<file path="src/rtl/mcb_line_reader.sv">
`default_nettype none
// ============================================================================
//  Module      : mcb_line_reader
//  Description : Fetches one video line per request from an MCB read port and
//                forwards the words to a downstream line FIFO. Burst length,
//                bursts per line, lines per frame, line stride and two frame
//                buffer bases are run-time configuration. Supports
//                double-buffer frame selection, downstream backpressure and
//                sticky request-overrun detection.
//
//  Ports
//    memclk, mem_rst_n        : clock, asynchronous active-low reset
//    cfg_*                    : run-time configuration (burst length - 1,
//                               bursts per line, lines per frame, stride,
//                               frame buffer bases)
//    frame_start, frame_sel   : frame restart pulse and buffer select
//    line_req, line_done      : per-line request / completion pulses
//    busy, line_cnt, cur_buf  : status
//    req_ovf                  : sticky request-overrun flag
//    mcb_cmd_*, mcb_rd_*      : MCB command and read-data ports
//    out_data/valid/ready     : downstream FIFO write port
//
//  Revision    : 1.0  initial release
// ============================================================================
module mcb_line_reader #(
    parameter int DWIDTH = 128,
    parameter int AWIDTH = 30,
    parameter int LINE_W = 11,
    parameter int BRST_W = 4
) (
    input  logic              memclk,
    input  logic              mem_rst_n,

    input  logic [5:0]        cfg_bl,
    input  logic [BRST_W-1:0] cfg_brst_num,
    input  logic [LINE_W-1:0] cfg_lines,
    input  logic [AWIDTH-1:0] cfg_stride,
    input  logic [AWIDTH-1:0] cfg_base0,
    input  logic [AWIDTH-1:0] cfg_base1,

    input  logic              frame_start,
    input  logic              frame_sel,
    input  logic              line_req,
    output logic              line_done,
    output logic              busy,
    output logic [LINE_W-1:0] line_cnt,
    output logic              cur_buf,
    output logic              req_ovf,

    output logic              mcb_cmd_en,
    output logic [2:0]        mcb_cmd_instr,
    output logic [5:0]        mcb_cmd_bl,
    output logic [AWIDTH-1:0] mcb_cmd_byte_addr,
    input  logic              mcb_cmd_full,
    output logic              mcb_rd_en,
    input  logic [DWIDTH-1:0] mcb_rd_data,
    input  logic              mcb_rd_empty,

    output logic [DWIDTH-1:0] out_data,
    output logic              out_valid,
    input  logic              out_ready
);

    localparam int         C_BYTES      = DWIDTH / 8;
    localparam int         C_BYTE_SHIFT = $clog2(C_BYTES);
    localparam logic [2:0] C_CMD_READ   = 3'b011;

    typedef enum logic [1:0] {
        ST_IDLE  = 2'd0,
        ST_ISSUE = 2'd1,
        ST_XFER  = 2'd2
    } state_t;

    state_t              r_state;
    logic                r_req_pend;
    logic                r_frame_pend;
    logic [5:0]          r_bl_sh;
    logic [BRST_W-1:0]   r_brst_sh;
    logic [5:0]          r_word_cnt;
    logic [BRST_W-1:0]   r_brst_cnt;
    logic [AWIDTH-1:0]   r_line_addr;
    logic [AWIDTH-1:0]   r_burst_addr;
    logic [LINE_W-1:0]   r_line_cnt;
    logic                r_cur_buf;
    logic                r_req_ovf;
    logic                r_cmd_en;
    logic                r_line_done;

    logic                w_accept;
    logic                w_last_word;
    logic                w_last_burst;
    logic                w_last_line;
    logic                w_apply_frame;
    logic                w_start_line;
    logic [AWIDTH-1:0]   w_burst_bytes;
    logic [AWIDTH-1:0]   w_sel_base;
    logic [AWIDTH-1:0]   w_cur_base;

    assign w_accept      = (r_state == ST_XFER) & ~mcb_rd_empty & out_ready;
    assign w_last_word   = (r_word_cnt == r_bl_sh);
    assign w_last_burst  = (r_brst_cnt == (r_brst_sh - BRST_W'(1)));
    assign w_last_line   = (r_line_cnt == (cfg_lines - LINE_W'(1)));
    // A pending restart owns the IDLE cycle; a pending request waits one
    // cycle so that it starts from the new frame's line 0 address.
    assign w_apply_frame = (r_state == ST_IDLE) & r_frame_pend;
    assign w_start_line  = (r_state == ST_IDLE) & r_req_pend & ~r_frame_pend;
    assign w_burst_bytes = (AWIDTH'(r_bl_sh) + AWIDTH'(1)) << C_BYTE_SHIFT;
    assign w_sel_base    = frame_sel ? cfg_base1 : cfg_base0;
    assign w_cur_base    = r_cur_buf ? cfg_base1 : cfg_base0;

    always_ff @(posedge memclk or negedge mem_rst_n) begin
        if (!mem_rst_n) begin
            r_state      <= ST_IDLE;
            r_req_pend   <= 1'b0;
            r_frame_pend <= 1'b0;
            r_bl_sh      <= '0;
            r_brst_sh    <= '0;
            r_word_cnt   <= '0;
            r_brst_cnt   <= '0;
            r_line_addr  <= '0;
            r_burst_addr <= '0;
            r_line_cnt   <= '0;
            r_cur_buf    <= 1'b0;
            r_req_ovf    <= 1'b0;
            r_cmd_en     <= 1'b0;
            r_line_done  <= 1'b0;
        end else begin
            r_cmd_en    <= 1'b0;
            r_line_done <= 1'b0;

            // Request latch: a request arriving in the consuming cycle is
            // kept as the next request rather than counted as an overrun.
            if (line_req) begin
                r_req_pend <= 1'b1;
            end else if (w_start_line) begin
                r_req_pend <= 1'b0;
            end

            if (frame_start) begin
                r_frame_pend <= 1'b1;
            end else if (w_apply_frame) begin
                r_frame_pend <= 1'b0;
            end

            // Clear first so an overrun in the same cycle is still recorded.
            if (w_apply_frame) begin
                r_req_ovf <= 1'b0;
            end
            if (line_req && r_req_pend && !w_start_line) begin
                r_req_ovf <= 1'b1;
            end

            case (r_state)
                ST_IDLE: begin
                    if (w_apply_frame) begin
                        r_line_cnt  <= '0;
                        r_cur_buf   <= frame_sel;
                        r_line_addr <= w_sel_base;
                    end else if (r_req_pend) begin
                        r_bl_sh      <= cfg_bl;
                        r_brst_sh    <= cfg_brst_num;
                        r_burst_addr <= r_line_addr;
                        r_word_cnt   <= '0;
                        r_brst_cnt   <= '0;
                        r_state      <= ST_ISSUE;
                    end
                end

                ST_ISSUE: begin
                    if (!mcb_cmd_full) begin
                        r_cmd_en <= 1'b1;
                        r_state  <= ST_XFER;
                    end
                end

                ST_XFER: begin
                    if (w_accept) begin
                        if (w_last_word) begin
                            r_word_cnt <= '0;
                            if (w_last_burst) begin
                                r_state     <= ST_IDLE;
                                r_line_done <= 1'b1;
                                if (w_last_line) begin
                                    r_line_cnt  <= '0;
                                    r_line_addr <= w_cur_base;
                                end else begin
                                    r_line_cnt  <= r_line_cnt + LINE_W'(1);
                                    r_line_addr <= r_line_addr + cfg_stride;
                                end
                            end else begin
                                r_brst_cnt   <= r_brst_cnt + BRST_W'(1);
                                r_burst_addr <= r_burst_addr + w_burst_bytes;
                                r_state      <= ST_ISSUE;
                            end
                        end else begin
                            r_word_cnt <= r_word_cnt + 6'd1;
                        end
                    end
                end

                default: begin
                    r_state <= ST_IDLE;
                end
            endcase
        end
    end

    assign line_done         = r_line_done;
    assign busy              = (r_state != ST_IDLE);
    assign line_cnt          = r_line_cnt;
    assign cur_buf           = r_cur_buf;
    assign req_ovf           = r_req_ovf;
    assign mcb_cmd_en        = r_cmd_en;
    assign mcb_cmd_instr     = C_CMD_READ;
    assign mcb_cmd_bl        = r_bl_sh;
    assign mcb_cmd_byte_addr = r_burst_addr;
    assign mcb_rd_en         = w_accept;
    assign out_valid         = w_accept;
    assign out_data          = mcb_rd_data;

endmodule
`default_nettype wire

</file>
<file path="config.mk">
export PLATFORM = asap7
export DESIGN_NAME = mcb_line_reader
export DESIGN_NICKNAME = d
export VERILOG_FILES = /design/src/rtl/mcb_line_reader.sv
export SDC_FILE = /design/constraint.sdc
export NUM_CORES = 1
export LEC_CHECK = 0
export BUFFER_PORTS_ARGS = -buffer_cell BUFx2_ASAP7_75t_R
export CAP_MARGIN = 20
export CORE_AREA = 0.8 0.8 17.1 23.7
export CORNER = BC
export CTS_CLUSTER_DIAMETER = 50
export DETAILED_ROUTE_END_ITERATION = 6
export DIE_AREA = 0 0 17.9 24.5
export PLACE_DENSITY = 0.74
export SYNTH_ARGS = -nofsm -noshare
export SYNTH_HDL_FRONTEND = slang
export SYNTH_SLANG_ARGS = --single-unit
</file>
<file path="constraint.sdc">
# times in ps, capacitances in fF
create_clock -name memclk -period 290 [get_ports memclk]
set_input_delay 29 -clock memclk [delete_from_list [all_inputs] [get_ports memclk]]
set_output_delay 29 -clock memclk [all_outputs]
set_load 2 [all_outputs]
</file>
# Yosys cells after proc, flatten, opt, wreduce, memory -nomap -nowiden

Index checks and enable logic that the tools add are counted.
Widths: inputs -> output; s select.

Logic and storage cells: 107
Flip-flop bits (word level): 99

Reductions and logical operators: 15
$add $sub $neg: 8
Muxes and demuxes: 49
Bitwise operators: 8
Eq/ne operators: 13

Operators with widths:

| operator              | count |
|---|---|
| $mux 30               | 12 |
| $pmux 30 s2           | 2 |
| $mux 11               | 5 |
| $add 30x11->30        | 1 |
| $add 30x30->30        | 1 |
| $mux 6                | 4 |
| $pmux 11 s2           | 1 |
| $mux 4                | 5 |
| $ne 2x2->1 const B    | 8 |
| $mux 1                | 12 |
| $pmux 6 s2            | 1 |
| $add 11x1->11 const B | 1 |
| $eq 11x11->1          | 1 |
| $sub 11x1->11 const B | 1 |
| $mux 2                | 5 |
| $reduce_and 5->1      | 2 |
| $reduce_bool 2->1     | 5 |
| $pmux 4 s2            | 1 |
| $add 6x1->7 const B   | 1 |
| $add 6x1->6 const B   | 1 |
| $eq 6x6->1            | 1 |
| $pmux 2 s3            | 1 |
| $reduce_and 6->1      | 1 |
| $and 1x1->1           | 5 |
| 12 further kinds      | 15 |

# Logic depth before layout (Yosys ltp)

Gate-level depths: netlist of the first run.

Depth after elaboration: 7
Gate-level depth with buffers: 13
Depth with buffers taken out: 13

# Worst setup path after synthesis of the first run

No wires, ideal clock.

Path type: register to register
From: reg r_bl_sh[5], in the netlist mcb_cmd_bl[5]
To: reg r_line_cnt[10], in the netlist line_cnt[10]
Cell stages (with the launch flop): 12
Arrival: 313.7 ps
Slack: -38.2 ps
Path buffers: 1
Required time: 275.4 ps
Cells stage by stage: DFFASRHQNx1 -> XOR2x2 -> OR4x1 -> OR3x1 -> OR3x2 -> AO32x1 -> BUFx3 -> OR5x1 -> OR3x1 -> OR2x2 -> XNOR2x1 -> AND2x4

Cells in the longest elaborated chain, start to end: 3

Ends and longest elaborated chain:

| item                       | line | text |
|---|---|---|
| start: declaration         | 77   | `logic [5:0] r_bl_sh;` |
| start signal: assignment   | 160  | `r_bl_sh <= cfg_bl;` |
| $eq 6x6->1                 | 100  | `assign w_last_word = (r_word_cnt == r_bl_sh);` |
| $ne 2x2->1 (no line)       | n/a  |  |
| $reduce_and 5->1 (no line) | n/a  |  |
| end signal: assignment     | 187  | `r_line_cnt <= r_line_cnt + LINE_W'(1);` |
| end: declaration           | 83   | `logic [LINE_W-1:0] r_line_cnt;` |

Every way passes these cells.
A chain may end at the register's enable or synchronous reset.

# Final worst setup path of the first run

From: reg r_line_addr[0]
To: reg r_line_addr[26]

Cells in the longest elaborated chain, start to end: 6

Ends and longest elaborated chain:

| item                     | line | text |
|---|---|---|
| start: declaration       | 81   | `logic [AWIDTH-1:0] r_line_addr;` |
| start signal: assignment | 158  | `r_line_addr <= w_sel_base;` |
| start signal: assignment | 185  | `r_line_addr <= w_cur_base;` |
| start signal: assignment | 188  | `r_line_addr <= r_line_addr + cfg_stride;` |
| $add 30x30->30           | 188  |  |
| $mux 30                  | 183  | `if (w_last_line) begin` |
| $mux 30                  | 180  | `if (w_last_burst) begin` |
| $mux 30                  | 178  | `if (w_last_word) begin` |
| $mux 30                  | 177  | `if (w_accept) begin` |
| $pmux 30 s2              | 153  | `case (r_state)` |

Every way passes these cells. The select of a mux whose other input is x is not followed.

==> results of run 1 <==
## flip-flops by register name, indices dropped and copies added (netlist names)
signal	cells
line_cnt	11
mcb_cmd_bl	6
mcb_cmd_byte_addr	30
r_brst_sh	4
r_frame_pend	1
r_word_cnt	6
req_ovf	1
mcb_cmd_en	1
r_req_pend	1
r_brst_cnt	4
cur_buf	1
r_state	2
line_done	1
r_line_addr	30
## worst reg2reg max path, delay by kind of cell, from the launching register on
family	cells	stage delay [ps]
adders and majority gates	1	29
AOI/OAI and AO/OA	7	166
and+or+nand+nor	2	36
DFF	1	46
buffers and inverters	1	9
xor gates and xnor gates	1	21
## stage by stage
step	utilization, %	TNS, ps	instances	worst slack, ps	area [µm²]
2_1_floorplan	-	-300	1336	-37.2	150
3_3_place_gp	43.8	-460	1576	-29.1	162
3_5_place_dp	43.8	-616	1576	-32.9	162
4_1_cts	45.0	-290	1612	-23.8	166
5_1_grt	45.4	-537	1624	-30.3	167
6_report	45.4	-344	1624	-22.5	167
## worst paths after layout
| check | to | cells past startpoint | slack, ps | from |
|---|---|---|---|---|
| min in group asynchronous | line_cnt[1] | 2 | 5 | mem_rst_n |
| setup reg to reg | r_line_addr[26] | 12 | -22 | r_line_addr[0] |
| setup / recovery | r_line_addr[26] | 12 | -22 | r_line_addr[0] |
| hold / removal | mcb_cmd_en | 3 | 2 | mcb_cmd_full |
| max in group asynchronous | r_line_addr[17] | 3 | 197 | mem_rst_n |
| hold reg to reg | r_line_addr[27] | 1 | 44 | r_line_addr[27] |
## cells in the mapped netlist (11+ instances only)
library cell	number	area (µm²)
AOI21x1	22	2.57
OR3x1	39	3.41
NAND2x1	60	5.25
DFFASRHQNx1	99	37.5
OA21x2	36	3.67
AO22x1	31	4.07
OR2x2	33	2.89
NOR2x1	30	2.62
AO221x1	20	2.92
AND3x1	44	3.85
BUFx2	179	13.0
OA211x2	34	3.97
XOR2x2	23	3.69
AO32x1	15	1.75
AND2x2	113	9.89
MAJx2	18	2.36
AO21x1	153	13.4
XNOR2x2	58	9.30
AND4x1	13	1.33
INVx1	123	5.38
OAI21x1	31	3.62
OR4x1	11	1.12
## cells by family after synthesis
| family | after synthesis | synth area share, % |
|---|---|---|
| AOI/OAI and AO/OA | 369 | 27.9 |
| DFF | 99 | 25.8 |
| adders and majority gates | 20 | 1.91 |
| buffers and inverters | 309 | 13.2 |
| and+or+nand+nor | 355 | 22.0 |
| xor gates and xnor gates | 82 | 9.07 |
| other | 2 | 0.0602 |
## power by group
part	leakage (nW)	internal [mW]	switching, mW
Combinational	90.2	1.66	1.37
Clock	1.93	0.160	0.215
Sequential	11.1	0.763	0.207
Total	103	2.58	1.79
## final cells by class
cell class	instances	area [µm²]	share of cell area, %
Multi-Input combinational cell	826	89.0	53.1
Sequential cell	99	37.5	22.4
Timing Repair Buffer	290	23.7	14.2
Inverter	123	5.38	3.21
Tap cell	168	4.90	2.93
Tie cell	102	4.46	2.66
Clock buffer	9	1.57	0.941
Clock inverter	7	0.919	0.549
## per-layer routing
layer | routed length (µm) | vias up | track usage [%] | part of all wire [%]
M1 | - | 4424 | - | -
M2 | 1180 | 6436 | 19.7 | 32
M3 | 1830 | 821 | 21.1 | 50
M4 | 430 | 288 | 3.30 | 12
M5 | 184 | 20 | 3.67 | 5.1
M6 | 2 | 4 | 0.116 | 0.055
M7 | 7 | - | 0.181 | 0.19
## repair_timing
action                                  CTS  global route
gates resized for setup                   5            11
endpoints found under the hold margin    19             0
hold buffers                              6             0
endpoints found under the setup margin   56            41
gates cloned                              0             1
setup buffers                            14            13
pin swaps                                34            20
==> impl_results.md, run 1 <==
* Sequential area share after synthesis at 25.8%
* Post-synthesis average cell area at 0.117 µm²
* Core footprint at 369 µm²
* Slew @ Worst Pin at 109 ps
* Die W at 17.9 µm
* # DRC at 0
* Commonest non-fill, non-tap cell in the layout: BUFx2
* Global Route Usage Sum at 9.88%
* Clock buffer depth at 2
* Die area at 439 µm²
* Slowest CP cell: DFFASRHQNx1
* GRT Residual Overflow at 0
* Crit-path cells: NOR2x1 -> FAx1 -> INVx1 -> OA211x2 -> OA31x2 -> AO32x1 -> AO32x1 -> AOI21x1 -> OA21x2 -> XOR2x2 -> OR3x1 -> OA211x2
* H-Tree Depth at 3
* Hold Slack at 2.45 ps
* GPL Wtd Cong at 0.572
* Tcrit/Tclk final at 108%
* Final Hold Fails at 0
* Port Buffer Count at 172
* Hpwl dp at 2940 µm
* Failing checks: setup timing
* Clock buffer count from CTS at 9
* Later-pin clock latency in the skew report at 46 ps
* CTS root buf: BUFx8
* #FFs+latches synth at 99
* Fmax at 3200 MHz
* Fin. max-slew vios at 0
* Max cap viols at 0
* Top delay family on crit path: compound AO/OA/AOI/OAI gates
* Synth Warn # at 1
* Wire per inst at 2.24 µm
* Pwr Density at 26100 mW/mm²
* Final setup vio count at 26
* HP Class: input pin to flip-flop
* Most frequent cells in the layout: BUFx2, AO21x1, INVx1
* Post-Route WL at 3640 µm
* Share of layout cells above drive strength 1 at 44.4%
* I/O pin cnt at 432
* Routed Antenna Nets at 0
* Row count at 84
* Vias in the first global route at 11100
* Vias/cell at 7.38
* Leakage at 103 nW
* Max stage delay on crit path at 46 ps
* Total chip power at 4.37 mW
* Synth async-reset ratio at 100%
* CTS Sinks at 99
* Peak supply drop at 0.00688 V
* Total Nets Final at 1700
* Post-Syn Instances at 1236
* Clk slew on worst S/H paths at 16 ps
* CTS tree: done
* CP required at 329 ps
* First-pass GRT wire length at 5550 µm
* Status: finished, violations left
* Crit-path max FO at 3
* Synth cell types at 42
* Mapped cell area at 145 µm²
* Initial DRT Pass Iterations at 4
* Final Skew at 4.87 ps
* Min Tclk post-route at 312 ps
* Number of fill cells at 1902
* 1st-iter DRT viols at 255
* Slew HR at 65.8%
* N_diodes at 0
* Crit. End Element: flip-flop
* Crit path launch type: flip-flop
* Final WS setup at -22.5 ps
* Bufs and invs on worst path at 1
* Die height at 24.5 µm
* Via count at 12000
* Crit path kind: flip-flop to flip-flop
* Worst EP arrival at 352 ps
* Pin count of the biggest net entering global routing at 62
* RSZ-0062 raised after global routing: true
* Initial Util at 39.4%
* Synth-to-layout area growth at 15.3%
* Main flop type after synthesis: DFFASRHQNx1
No activity file was read; power rests on OpenSTA's default activity.
==> inputs of run 2 (changes only) <==
Settings changed: CELL_PAD_IN_SITES_DETAIL_PLACEMENT set to 0, CELL_PAD_IN_SITES_GLOBAL_PLACEMENT set to 1, CORE_AREA 0.8 0.8 17.1 23.7 to 0.8 0.8 18.2 25.2, DIE_AREA 0 0 17.9 24.5 to 0 0 19 26, PLACE_DENSITY 0.74 to 0.84.
==> run 2 against run 1 <==
Utilization decreased by 5.7 points. The run still ends with setup timing unresolved. Critical endpoint is now line_cnt[10]. Routed wire length rose by 3.5%. First-iteration DRC count is 7.8% higher. Final area rose by 0.13%. Via count fell by 1.2%. Combinational power barely moved. Clock power is 2% higher. Clock skew shrank 1.7 ps. Critical path depth fell by 1. Flip-flop and latch count stayed put. Non-clock buffer count is 1 lower.
==> impl_results.md, run 2 (synthesis results as in run 1) <==
* WL M4 at 343 µm
* Final setup vio count at 32
* Final Skew at 3.15 ps
* Peak supply drop at 0.00582 V
* Commonest non-fill, non-tap cell in the layout: BUFx2
* # DRC at 0
* CP required at 322 ps
* Clock buffer count from CTS at 9
* Wire per inst at 2.30 µm
* Pin count of the biggest net entering global routing at 67
* Fmax at 3200 MHz
* Status: finished, violations left
* Final WS setup at -23.0 ps
* First-pass GRT wire length at 5690 µm
* Row count at 90
* Hold Slack at 4.60 ps
* Pre-CTS setup slack at -30.5 ps
* Synth-to-layout area growth at 15.5%
* Fin area at 168 µm²
* H-Tree Depth at 3
* GRT Residual Overflow at 0
* CTS root buf: BUFx8
* RSZ-0062 raised after global routing: true
* Pwr Density at 26300 mW/mm²
* Crit path launch type: flip-flop
* Die height at 26 µm
* Crit. End Element: flip-flop
* Start of the worst register-to-register path: mcb_cmd_bl[0]
* Vias/cell at 7.24
* Vias in the first global route at 10900
* CTS Sinks at 99
* Core footprint at 423 µm²
* Hold path depth at 3
* Fin. max-slew vios at 0
* Failing checks: setup timing
* Endpoint of the worst register-to-register path: line_cnt[10]
* Routed Antenna Nets at 0
* Total chip power at 4.41 mW
* Later-pin clock latency in the skew report at 45 ps
* Die area at 494 µm²
* I/O pin cnt at 432
* Worst EP arrival at 345 ps
* Crit-path max FO at 3
* 1st-iter DRT viols at 275
* HP Class: input pin to flip-flop
* Hpwl dp at 2990 µm
* Global Route Usage Sum at 9.07%
* Clock buffer depth at 2
* Hold Path Origin: mcb_cmd_full
* Detail Route M3 WL at 1940 µm
* Crit path kind: flip-flop to flip-flop
* Die W at 19 µm
* Hold EP: mcb_cmd_en
* Tcrit/Tclk final at 108%
* Initial Util at 34.4%
* Most frequent cells in the layout: BUFx2, AO21x1, INVx1
* R2R Setup Slk at -23 ps
* Min Tclk post-route at 313 ps
* Clk slew on worst S/H paths at 15 ps
* Total Nets Final at 1699
* Slew HR at 31.2%
* CTS tree: done
* Layout Utilization at 39.7%
* Share of layout cells above drive strength 1 at 44.3%
* Slew @ Worst Pin at 220 ps
* Via count at 11800
* M2 Wirelength at 1340 µm
* Max cap viols at 0
* N_diodes at 0
* Cell Area, Placed at 162 µm²
* Reg2reg path depth at 11
* Final Hold Fails at 0
* Port Buffer Count at 172
* Post-Route WL at 3770 µm
* Initial DRT Pass Iterations at 4
* Leakage at 104 nW
* GPL Wtd Cong at 0.567
[run 2: worst max path at each step]
stage	start	end	slack (ps)	cells past startpoint
2_1_floorplan	mcb_cmd_bl[5]	line_cnt[10]	-37	11
3_3_place_gp	cfg_stride[0]	r_line_addr[26]	-27	14
3_5_place_dp	cfg_stride[0]	r_line_addr[26]	-31	14
4_1_cts	r_line_addr[0]	r_line_addr[26]	-24	12
5_1_grt	r_line_addr[0]	r_line_addr[12]	-26	13
6_report	mcb_cmd_bl[0]	line_cnt[10]	-23	11
[run 2: worst max-delay path, cell delays in order (launching register included)]
cell and delay [ps]:
DFFASRHQNx1 46, BUFx3 17, XOR2x2 18, OR4x1 26, OR3x1 26, OR3x2 27
AO32x1 30, OR5x1 38, OR3x1 24, OR2x2 21, XNOR2x1 10, AND2x4 15
[run 2: cell type report]
type                            instances  area, µm²
Timing Repair Buffer                  289       23.8
Tap cell                              180       5.25
Multi-Input combinational cell        826       88.9
Tie cell                              102       4.46
Clock buffer                           10       1.75
Clock inverter                          6      0.583
Sequential cell                        99       37.5
Fill cell                            2139        255
Inverter                              123       5.39
[run 2: what timing repair did]
| item | in CTS | in global routing |
|---|---|---|
| resized for setup | 10 | 11 |
| endpoints found under the hold margin | 6 | 1 |
| hold buffers | 5 | 1 |
| setup buffers | 11 | 13 |
| pin swaps | 25 | 19 |
| endpoints found under the setup margin | 33 | 51 |
[run 2: metal layers]
metal	up-vias	part of all wire [%]	GRT usage (%)
M2	6407	36	19.0
M5	14	3.6	2.69
M4	280	9.1	2.55
M1	4422	-	-
M6	0	0.027	0.0768
M3	721	51	19.7
M7	-	0	0
[run 2: power breakdown]
group	total, mW	internal (mW)	switching, mW
logic	3.05	1.67	1.38
registers	0.971	0.764	0.206
clock network	0.381	0.171	0.210
[run 2: through the flow]
stage               setup TNS (ps)  cells
floorplan                     -300   1336
detailed placement            -521   1591
finish                        -389   1635
global route                  -594   1635
global placement              -454   1591
CTS                           -400   1623
==> inputs of run 3 (changes only) <==
Settings changed: RECOVER_POWER set to 50.
==> run 3 against run 2 <==
The flow still finishes with violations (setup timing). Die area is the same. Global-route usage did not move. Via count did not move. Critical path depth did not move. Sequential power about the same. First-iteration DRC count did not move. Critical endpoint unchanged. Largest cell class unchanged.
==> impl_results.md, run 3 (synthesis results as in run 1) <==
* Crit. End Element: flip-flop
* Crit path launch type: flip-flop
* Setup TNS at -389 ps
* Vias/cell at 7.24
* Pin count of the biggest net entering global routing at 67
* Synth-to-layout area growth at 15.4%
* Crit path kind: flip-flop to flip-flop
* Final Skew at 3.15 ps
* Clock buffer count from CTS at 9
* Initial DRT Pass Iterations at 4
* Clock buffer depth at 2
* Multi-input gate area at 88.9 µm²
* Clk slew on worst S/H paths at 15 ps
* Die area at 494 µm²
* Hpwl dp at 2990 µm
* Pwr Density at 26300 mW/mm²
* Final setup vio count at 32
* Total Nets Final at 1699
* CTS root buf: BUFx8
* Die W at 19 µm
* H-Tree Depth at 3
* Vias in the first global route at 10900
* Status: finished, violations left
* N_diodes at 0
* Core footprint at 423 µm²
* Tcrit/Tclk final at 108%
* Commonest non-fill, non-tap cell in the layout: BUFx2
* I/O pin cnt at 432
* Die height at 26 µm
* Min Tclk post-route at 313 ps
* Most frequent cells in the layout: BUFx2, AO21x1, INVx1
* Port Buffer Count at 172
* Failing checks: setup timing
* Worst setup path start: mcb_cmd_bl[0]
* M2 Usage GRT at 19.0%
* GR peak layer: M3
* GRT Residual Overflow at 0
* Peak supply drop at 0.00582 V
* Hold Path Origin: mcb_cmd_full
* Slew HR at 1.11%
* Wire per inst at 2.30 µm
* RSZ-0062 raised after global routing: true
* Final Hold Fails at 0
* Global Route Usage Sum at 9.07%
* R2R Setup Slk at -23 ps
* FF/Latch Area at 37.5 µm²
* Max cap viols at 0
* CTS Sinks at 99
* Worst EP arrival at 345 ps
* GPL Wtd Cong at 0.567
* 1st-iter DRT viols at 275
* Fin. max-slew vios at 0
* HP Class: input pin to flip-flop
* Row count at 90
* First-pass GRT wire length at 5690 µm
* Later-pin clock latency in the skew report at 45 ps
* Routed Antenna Nets at 0
* M3 Resource Use GR at 19.7%
* Hold Slack at 4.60 ps
* # DRC at 0
* Slew @ Worst Pin at 316 ps
* Initial Util at 34.4%
* Via count at 11800
* Post-Route WL at 3770 µm
* Grt M4 use at 2.55%
* Start of the worst register-to-register path: mcb_cmd_bl[0]
* Crit-path max FO at 3
* Share of layout cells above drive strength 1 at 44.3%
* Number of fill cells at 2141
* CTS tree: done
* CP required at 322 ps
* Leakage at 104 nW
* Layout Utilization at 39.7%
* Final WS setup at -23.0 ps
* Fmax at 3200 MHz
## run 3: cell types whose count changed in the layout (fill, tap and decap cells not counted)
cell    previous run  this run
BUFx6f            14        13
BUFx2            178       180
BUFx3             95        94
## run 3: worst max-delay path, cell delays in order, from the launching register on
cell and delay (ps):
DFFASRHQNx1 46, BUFx3 17, XOR2x2 18, OR4x1 26, OR3x1 26, OR3x2 27
AO32x1 30, OR5x1 38, OR3x1 24, OR2x2 21, XNOR2x1 10, AND2x4 15
## run 3: timing repair
action | CTS | global route
resized for setup | 10 | 11
hold endpoints to repair | 6 | 1
pin swaps | 25 | 19
setup buffers | 11 | 13
endpoints found under the setup margin | 33 | 51
hold buffers | 5 | 1
## run 3: final timing paths
check                           depth (start not counted)               to
worst max-delay path                                   11     line_cnt[10]
worst min-delay path                                    3       mcb_cmd_en
worst max register to register                         11     line_cnt[10]
worst min register to register                          1  r_line_addr[29]
max in group asynchronous                               3     r_frame_pend
min in group asynchronous                               3      line_cnt[1]
## run 3: metal layers
| layer | part of all wire (%) | wire length (µm) | up-vias |
|---|---|---|---|
| M1 | - | - | 4422 |
| M2 | 36 | 1340 | 6407 |
| M3 | 51 | 1940 | 721 |
| M4 | 9.1 | 343 | 280 |
| M5 | 3.6 | 137 | 14 |
| M6 | 0.027 | 1 | 0 |
| M7 | 0 | 0 | - |
## run 3: per-stage QoR
| step | power (mW) | std cells | setup slack, ps | area, µm² |
|---|---|---|---|---|
| floorplan | 3.42 | 1336 | -37.2 | 150 |
| finish | 4.41 | 1635 | -23.0 | 168 |
| CTS | 4.37 | 1623 | -24.0 | 166 |
| global route | 4.56 | 1635 | -25.7 | 168 |
| global placement | 3.93 | 1591 | -27.1 | 162 |
| detailed placement | 3.95 | 1591 | -30.5 | 162 |
## run 3: area by class of cell
class | instances | area share [%]
tie | 102 | 2.66
sequential | 99 | 22.4
clock buffer | 10 | 1.04
timing repair buffer | 289 | 14.1
multi-input combinational | 826 | 53.0
clock inverter | 6 | 0.348
inverter | 123 | 3.22
tap | 180 | 3.13
## run 3: power by group
group	leakage [nW]	switching [mW]	internal, mW
clock network	1.98	0.210	0.171
logic	90.4	1.38	1.67
registers	11.1	0.206	0.765
